$ cat src/rtl/axis_dma_engine.sv
// DMA-side sequencer for a burst-oriented stream accelerator: replays a host-loaded TX buffer
// as one AXI4-Stream burst (MM2S) and captures the return burst into an RX buffer (S2MM).
module axis_dma_engine #(
  parameter int DATA_W     = 32,
  parameter int BURST_LEN  = 32,
  parameter int ADDR_W     = 5,
  parameter int GAP_CYCLES = 4
) (
  input  logic              clk,
  input  logic              rst,
  input  logic              start_tx,
  input  logic              start_rx,
  input  logic              tx_wr_en,
  input  logic [ADDR_W-1:0] tx_wr_addr,
  input  logic [DATA_W-1:0] tx_wr_data,
  input  logic [ADDR_W-1:0] rx_rd_addr,
  output logic [DATA_W-1:0] rx_rd_data,
  output logic [DATA_W-1:0] m_data,
  output logic              m_valid,
  output logic              m_tlast,
  input  logic              m_ready,
  input  logic [DATA_W-1:0] s_data,
  input  logic              s_valid,
  input  logic              s_tlast,
  output logic              s_ready,
  output logic              dma_valid,
  output logic [1:0]        command,
  output logic              busy,
  output logic              done,
  output logic              err
);

  // Handshake: a beat moves on a rising edge where valid && ready; the master holds
  // data/tlast stable while valid && !ready and never drops valid before acceptance.

  localparam int CNT_W = ADDR_W + 1;
  localparam int GAP_W = (GAP_CYCLES > 1) ? $clog2(GAP_CYCLES) : 1;
  localparam logic [CNT_W-1:0]  LAST     = CNT_W'(BURST_LEN - 1);
  localparam logic [GAP_W-1:0]  GAP_LAST = GAP_W'(GAP_CYCLES - 1);
  localparam logic [ADDR_W-1:0] FIRST    = '0;

  typedef enum logic [1:0] {IDLE, TX, RX, GAP} state_t;
  state_t state, state_nxt;

  logic [DATA_W-1:0] tx_buf [2**ADDR_W];
  logic [DATA_W-1:0] rx_buf [2**ADDR_W];
  logic [CNT_W-1:0]  cnt, cnt_inc;
  logic [GAP_W-1:0]  gap_cnt;
  logic tx_fire, rx_fire, cnt_last, go_tx, go_rx, tx_end, rx_end, gap_end;

  always_comb begin
    tx_fire  = m_valid && m_ready;
    rx_fire  = s_valid && s_ready;
    cnt_inc  = cnt + CNT_W'(1);
    cnt_last = (cnt == LAST);
    go_tx    = (state == IDLE) && start_tx;
    go_rx    = (state == IDLE) && start_rx && !start_tx;
    tx_end   = (state == TX) && tx_fire && cnt_last;
    rx_end   = (state == RX) && rx_fire && (s_tlast || cnt_last);
    gap_end  = (state == GAP) && (gap_cnt == GAP_LAST);
    busy     = (state != IDLE);
  end

  always_comb begin
    state_nxt = state;
    case (state)
      IDLE: begin
        if (go_tx)      state_nxt = TX;
        else if (go_rx) state_nxt = RX;
      end
      TX:      if (tx_end)  state_nxt = GAP;
      RX:      if (rx_end)  state_nxt = GAP;
      GAP:     if (gap_end) state_nxt = IDLE;
      default: state_nxt = IDLE;
    endcase
  end

  always_ff @(posedge clk) begin
    if (!rst) state <= IDLE;
    else      state <= state_nxt;
  end

  // Buffers are never cleared; the TX buffer is frozen while it is being streamed out.
  always_ff @(posedge clk) begin
    if (tx_wr_en && state != TX) tx_buf[tx_wr_addr] <= tx_wr_data;
    if (rst && state == RX && rx_fire) rx_buf[cnt[ADDR_W-1:0]] <= s_data;
  end

  always_ff @(posedge clk) begin
    if (!rst) begin
      rx_rd_data <= '0;
      m_data     <= '0;
      m_valid    <= 1'b0;
      m_tlast    <= 1'b0;
      s_ready    <= 1'b0;
      dma_valid  <= 1'b0;
      command    <= 2'd0;
      done       <= 1'b0;
      err        <= 1'b0;
      cnt        <= '0;
      gap_cnt    <= '0;
    end else begin
      done       <= 1'b0;
      rx_rd_data <= rx_buf[rx_rd_addr];
      case (state)
        IDLE: begin
          dma_valid <= 1'b1;
          if (go_tx) begin
            m_valid <= 1'b1;
            m_data  <= tx_buf[FIRST];
            m_tlast <= 1'b0;
            command <= 2'd1;
            cnt     <= '0;
            err     <= 1'b0;
          end else if (go_rx) begin
            s_ready <= 1'b1;
            command <= 2'd2;
            cnt     <= '0;
            err     <= 1'b0;
          end
        end
        TX: begin
          if (tx_fire) begin
            command <= 2'd0;
            if (cnt_last) begin
              m_valid   <= 1'b0;
              m_tlast   <= 1'b0;
              dma_valid <= 1'b0;
              gap_cnt   <= '0;
            end else begin
              cnt     <= cnt_inc;
              m_data  <= tx_buf[cnt_inc[ADDR_W-1:0]];
              m_tlast <= (cnt_inc == LAST);
            end
          end
        end
        RX: begin
          if (rx_fire) begin
            command <= 2'd0;
            // Early tlast and missing tlast both end the burst and flag it.
            if (s_tlast != cnt_last) err <= 1'b1;
            if (s_tlast || cnt_last) begin
              s_ready   <= 1'b0;
              dma_valid <= 1'b0;
              gap_cnt   <= '0;
            end else begin
              cnt <= cnt_inc;
            end
          end
        end
        GAP: begin
          if (gap_end) begin
            dma_valid <= 1'b1;
            done      <= 1'b1;
          end else begin
            gap_cnt <= gap_cnt + GAP_W'(1);
          end
        end
        default: ;
      endcase
    end
  end

endmodule

$ cat config.mk
export PLATFORM = ihp-sg13g2
export DESIGN_NAME = axis_dma_engine
export DESIGN_NICKNAME = d
export VERILOG_FILES = /design/src/rtl/axis_dma_engine.sv
export SDC_FILE = /design/constraint.sdc
export NUM_CORES = 2
export LEC_CHECK = 0
export BUFFER_PORTS_ARGS = -buffer_cell sg13g2_buf_1
export CAP_MARGIN = 20
export CORE_MARGIN = 20
export CORE_UTILIZATION = 57
export CTS_BUF_LIST = sg13g2_buf_4
export DETAILED_ROUTE_END_ITERATION = 10
export PLACE_DENSITY_LB_ADDON = 0.05
export RECOVER_POWER = 25
export SETUP_SLACK_MARGIN = 0.3
export SLEW_MARGIN = 20
export SYNTH_ARGS = -nofsm -noshare
export SYNTH_HDL_FRONTEND = slang
export SYNTH_SLANG_ARGS = --single-unit
$ cat constraint.sdc
create_clock -name clk -period 4.3 [get_ports clk]
set_clock_uncertainty 0.1 [all_clocks]
set_input_delay 0.215 -clock clk [delete_from_list [all_inputs] [get_ports clk]]
set_output_delay 0.215 -clock clk [all_outputs]
set_load 0.01 [all_outputs]
# Word-level counts from Yosys, hierarchy flattened
# Memory sizes are Yosys's and may differ from the RTL's. A register that Yosys moved wholly into a read port is not among the register bits.
# Index checks and enable logic that the tools add are counted.
[totals]
register_bits = 50
latch_bits = 0
mem_bits_rw = 2048
rom_bits = 0
out_inout_bits = 73
word_cells = 122
mem_count = 2
[op_classes]
addsub = 2
n_mul = 0
div_mod_pow = 0
order_cmp = 0
eq_ne = 23
shifts = 0
muxes = 51
bitwise_logic = 0
n_reduce_logical = 33
[mem_list]
columns = ["name", "words", "word_bits", "read_ports", "rd_clocked_by_memory_dff", "wr", "line", "source"]
rows = [
  ["rx_buf", 32, 32, 1, 1, 1, "46", "logic [DATA_W-1:0] rx_buf [2**ADDR_W];"],
  ["tx_buf", 32, 32, 2, 0, 1, "45", "logic [DATA_W-1:0] tx_buf [2**ADDR_W];"],
]
[op_table]
columns = ["cell", "n"]
rows = [
  ["$mux W32", 3],
  ["$pmux W32 S2", 1],
  ["$mux W6", 6],
  ["$mux W2", 12],
  ["$ne A2 B2 Y1 const B", 12],
  ["$mux W1", 20],
  ["$reduce_and A4 Y1", 5],
  ["$pmux W6 S3", 1],
  ["$logic_and A1 B1 Y1", 13],
  ["$eq A6 B5 Y1 const B", 2],
  ["$pmux W2 S3", 2],
  ["$reduce_and A6 Y1", 2],
  ["$reduce_and A5 Y1", 2],
  ["$pmux W1 S2", 4],
  ["$pmux W2 S4", 1],
  ["$add A6 B1 Y6 const B", 1],
  ["$eq A2 B2 Y1 const B", 3],
  ["$ne A2 B1 Y1 const B", 3],
  ["$reduce_bool A2 Y1", 3],
  ["$reduce_bool A3 Y1", 2],
  ["$pmux W1 S4", 1],
  ["$ne A3 B3 Y1 const B", 1],
  ["$reduce_and A3 Y1", 1],
  ["$add A2 B1 Y2 const B", 1],
  ["other kinds (6)", 7],
]

# Logic depth before layout (Yosys ltp)
[depth]
ltp_word = 6
depth_mapped = 11
mapped_depth_nobuf = 6

# Worst setup path before layout
# OpenSTA, ideal clock, no wires.
[synth_timing]
path_kind = "input port to flip-flop"
start = "input s_valid"
end = "memory rx_buf[30][10]"
setup_time_ns = 0.118
t_arrival_ns = 1.201
setup_slack_ns = 2.881
stages = 10
path_buffers = 4
cell_sequence = "nor2b_2 > nand4_1 > buf_4 > nor2_2 > and2_2 > buf_8 > nand4_1 > buf_4 > buf_16 > mux2_1"
[synth_between]
elab_chain_len = 4
[synth_lines]
columns = ["item", "line", "source"]
rows = [
  ["from (decl)", "23", "input logic s_valid,"],
  ["$logic_and A1 B1 Y1", "53", "rx_fire = s_valid && s_ready;"],
  ["$logic_and A1 B1 Y1", "86", "if (rst && state == RX && rx_fire) rx_buf[cnt[ADDR_W-1:0]] <= s_data;"],
  ["$mux W1", "86", ""],
  ["$mux W1 (not written as such)", "86", ""],
  ["to (decl)", "46", ""],
]
# No other way between the ends.

# Worst setup path after layout
[layout_timing]
start = "register state[0]"
end = "memory tx_buf[6][3]"
[layout_between]
elab_chain_len = 4
[layout_lines]
columns = ["item", "line", "source"]
rows = [
  ["from (decl)", "43", "state_t state, state_nxt;"],
  ["from (signal assigned)", "80", "else state <= state_nxt;"],
  ["$ne A2 B1 Y1", "85", "if (tx_wr_en && state != TX) tx_buf[tx_wr_addr] <= tx_wr_data;"],
  ["$logic_and A1 B1 Y1", "85", ""],
  ["$mux W1", "85", ""],
  ["$mux W1 (not written as such)", "85", ""],
  ["to (decl)", "45", ""],
]
# No other way between the ends.

==> run_results.csv <==
group,metric,value,unit
global_routing,grt.metal3_usage,0.212,
critical_path,cp_cell_sequence,"buf_1 -> nand2b_1 -> nand2_1 -> nor2_1 -> dlygate4sd3_1 -> nand2_1 -> nor2_1 -> buf_1 -> mux2_1",
global_routing,grt-ovfl-total,0,
sta,tightest_slew,1280,ps
clock_network,clock-sinks,2130,
routing,detailroute.wirelength.metal3,169,mm
synthesis,synth_seq_area_share,0.575,
routing,detail_route.wirelength.metal2,200,mm
critical_path,timing.critical_path.slowest_cell_delay,660,ps
clock_network,clkTransAtPathRegs,50,ps
clock_network,tritoncts_clock_tree,"done",
floorplanning,floorplan.core_area,0.316,sq mm
critical_path,r2r-end,"tx_buf[6][3]",
placement,place.detailed.hpwl,280,mm
sta,fmaxAchievable,321,MHz
synthesis,ys.warnings.count,1,
floorplanning,io_pins,155,
critical_path,slowest_stage,"sg13g2_nor2_1",
synthesis,yosys_register_bits,2130,
synthesis,mappedNetlistArea,0.182,sq mm
floorplanning,fp.dieArea,0.365,sq mm
critical_path,r2r_setup_slack,1190,ps
routing,routed_wl,379,mm
pwr,peakVddDrop,0.00490,V
global_routing,gr-usage-all-layers,0.130,
clock_network,postCtsHoldBufs,160,
sta,finalHoldWorstSlack,142,ps
clock_network,cts_buffer_depth,4,
floorplanning,floorplan.die.height,604,um
pwr,clock_network_fraction_of_total_power,0.197,
pwr,p_int,0.0378,W
pwr,leakagePower,8030,nW
critical_path,critical_path_class,"reg -> reg",
clock_network,clk_latency,770,ps
routing,routed_via_density,6.11,
critical_path,timing.critical_path.arrival,3620,ps
global_routing,grt_pass1_vias,66600,
floorplanning,well_tap_count,0,
clock_network,cts_htree_levels,6,
pwr,p_switching,0.00861,W
pwr,seqPwrFrac,0.685,
status,run_status,"finished, violations left",
critical_path,cp-startpoint,"state[0]",
cells_and_area,layout-drive-gt1-share,0.0559,
sta,setup_violations,0,
routing,drt.antenna.violating_nets,0,
clock_network,ctsResizeCount,0,
sta,finalHoldViolCount,0,
critical_path,reg2reg_depth,9,
synthesis,synth_top_cells_by_area,"sg13g2_dfrbpq_1 (57%), sg13g2_mux2_1 (24%), sg13g2_mux4_1 (6.2%)",
status,violations,"fanout limit",
routing,drt_drc_violations_left,0,
pwr,comb_power_share,0.118,
clock_network,cts.root.buffer_cell,"sg13g2_buf_4",
global_routing,grt_start_max_net_pins,17,
synthesis,post_synth_inst_count,6972,
min_path,holdPathStages,5,
sta,finalCriticalPeriod,3110,ps
floorplanning,placementRows,148,
routing,detailroute.wirelength.metal4,10.0,mm
critical_path,required,4810,ps
pwr,p_sw_frac,0.186,
global_routing,metal2_usage,0.317,
cells_and_area,antenna_cells,0,
global_routing,antenna_found_initial,6,
sta,number_of_max_fanout_violations_in_the_final_report,1,
critical_path,crit_end,"tx_buf[6][3]",
sta,drv_slew,0,
synthesis,yosysTopAreaCellShare,0.575,
clock_network,cts_made_buffers,454,
sta,layout_worst_path_cycle_share,0.724,
floorplanning,effective_utilization_at_floorplan,0.575,
critical_path,setup.worst_path.start_class,"flip-flop",
placement,detailedPlace.worstSlack,1270,ps
sta,max-slew-margin-rel,0.488,
floorplanning,die_x,604,um
pwr,powerDensity,226,mW/mm^2
synthesis,syn-mean-instance-area,26.0,sq um
cells_and_area,areaGrowthSynthToFinish,13.3,%
min_path,hold_path.class,"in -> reg",
run,drv.max_cap_violation_count,0,
sta,grt_setup_unrepaired,"false",
synthesis,synth_flop_cell,"sg13g2_dfrbpq_1",
sta,setup_ws,1190,ps
global_routing,grtUsagemetal4,0.00121,
cells_and_area,layout.nets,10100,
routing,routedWlPerCell,37.0,um
critical_path,r2r_start,"state[0]",
routing,drt-initial-drc-count,3225,
routing,route.vias.total,62500,
critical_path,worstSetupEndpointType,"flip-flop",
synthesis,most_frequent_cells_after_synthesis,"sg13g2_mux2_1 (2358), sg13g2_dfrbpq_1 (2130), sg13g2_a22oi_1 (391)",
placement,placement.io_buffers,154,
synthesis,synth_largest_area_cell,"sg13g2_dfrbpq_1",
routing,drt_first_pass_iters,6,
clock_network,cts_post_setup_buffers_inserted,0,
critical_path,max_fo_critical_path,8,
global_routing,grt_first_pass_wirelength,549,mm
sta,setup_tns,0,ps
global_routing,grt_most_used_layer,"Metal2",
placement,gp_congestion,0.476,
synthesis,yosysUniqueCellTypes,39,
synthesis,post-synth-top-count-cell,"sg13g2_mux2_1",
-- cells in the final DEF, fill, tap and decap left out, drive strengths merged --
| cell | n |
|---|---|
| a21o | 2 |
| a21oi | 114 |
| a221oi | 88 |
| a22oi | 391 |
| and2 | 14 |
| and3 | 19 |
| and4 | 1 |
| buf | 1586 |
| dfrbpq | 2130 |
| dlygate4sd3 | 178 |
| inv | 297 |
| mux2 | 2358 |
| mux4 | 294 |
| nand2 | 217 |
| nand2b | 30 |
| nand3 | 24 |
| nand3b | 1 |
| nand4 | 7 |
| nor2 | 83 |
| nor2b | 83 |
| nor3 | 30 |
| nor4 | 6 |
| o21ai | 105 |
| or2 | 8 |
| or3 | 3 |
| or4 | 25 |
| tiehi | 2130 |
| xnor2 | 3 |
-- cell families after synthesis --
| group | synth area share |
|---|---|
| buffers and inverters | 0.0596 |
| flip-flops | 0.575 |
| multiplexers | 0.297 |
| XOR/XNOR | 0.000240 |
| AO/OA/AOI/OAI | 0.0415 |
| other | 0.0000400 |
| AND/OR/NAND/NOR | 0.0263 |
-- metal layers --
metal,vias up,part of all wire
Metal2,29700,0.53
Metal1,31500,-
Metal4,14,0.027
Metal3,1268,0.45
Metal5,-,0.00020
-- sequential cells by signal (all words and copies together) (netlist names) --
name	flops
dma_valid	1
m_data	32
err	1
m_valid	1
rx_rd_data	32
gap_cnt	2
done	1
s_ready	1
tx_buf	1024
rx_buf	1024
m_tlast	1
command	2
cnt	6
state	2
-- through the flow --
| stage | total power [W] | cell area, sq um | util | cells |
|---|---|---|---|---|
| after floorplan | 0.0360 | 197000 | - | 9101 |
| after global placement | 0.0372 | 195000 | 0.618 | 9376 |
| after detailed placement | 0.0374 | 195000 | 0.618 | 9376 |
| after CTS | 0.0463 | 206000 | 0.651 | 10200 |
| after global routing | 0.0478 | 206000 | 0.652 | 10200 |
| final | 0.0464 | 206000 | 0.652 | 10200 |
-- worst max-delay path, delay by kind of cell (launching register included) --
kind	cells	cell delay [ps]
flip-flops	1	230
AND/OR/NAND/NOR	5	1360
multiplexers	1	250
buffers and inverters	3	1040
-- worst min path at each step --
stage | start | slack, ps | to
2_1_floorplan | err | 190 | err
3_3_place_gp | dma_valid | 180 | dma_valid
3_5_place_dp | dma_valid | 180 | dma_valid
4_1_cts | s_data[14] | 2 | rx_buf[8][14]
5_1_grt | tx_wr_data[21] | 8 | tx_buf[31][21]
6_report | rst | 140 | err
-- final cells by class --
cell class	count	area, sq um
inverter	89	490
fill	14400	110000
clock inverter	208	1250
sequential	2130	104000
timing repair buffer	1299	11100
multi-input combinational	3906	66300
clock buffer	465	6750
tie	2130	15500
-- power by group through the flow --
stage	sequential [W]	combinational (W)	clock, W
finish	0.0318	0.00549	0.00914
global route	0.0319	0.00596	0.00994
CTS	0.0318	0.00543	0.00910
detailed placement	0.0321	0.00526	0
global placement	0.0320	0.00519	0
floorplan	0.0317	0.00426	0
No activity file was read; power rests on OpenSTA's default activity.
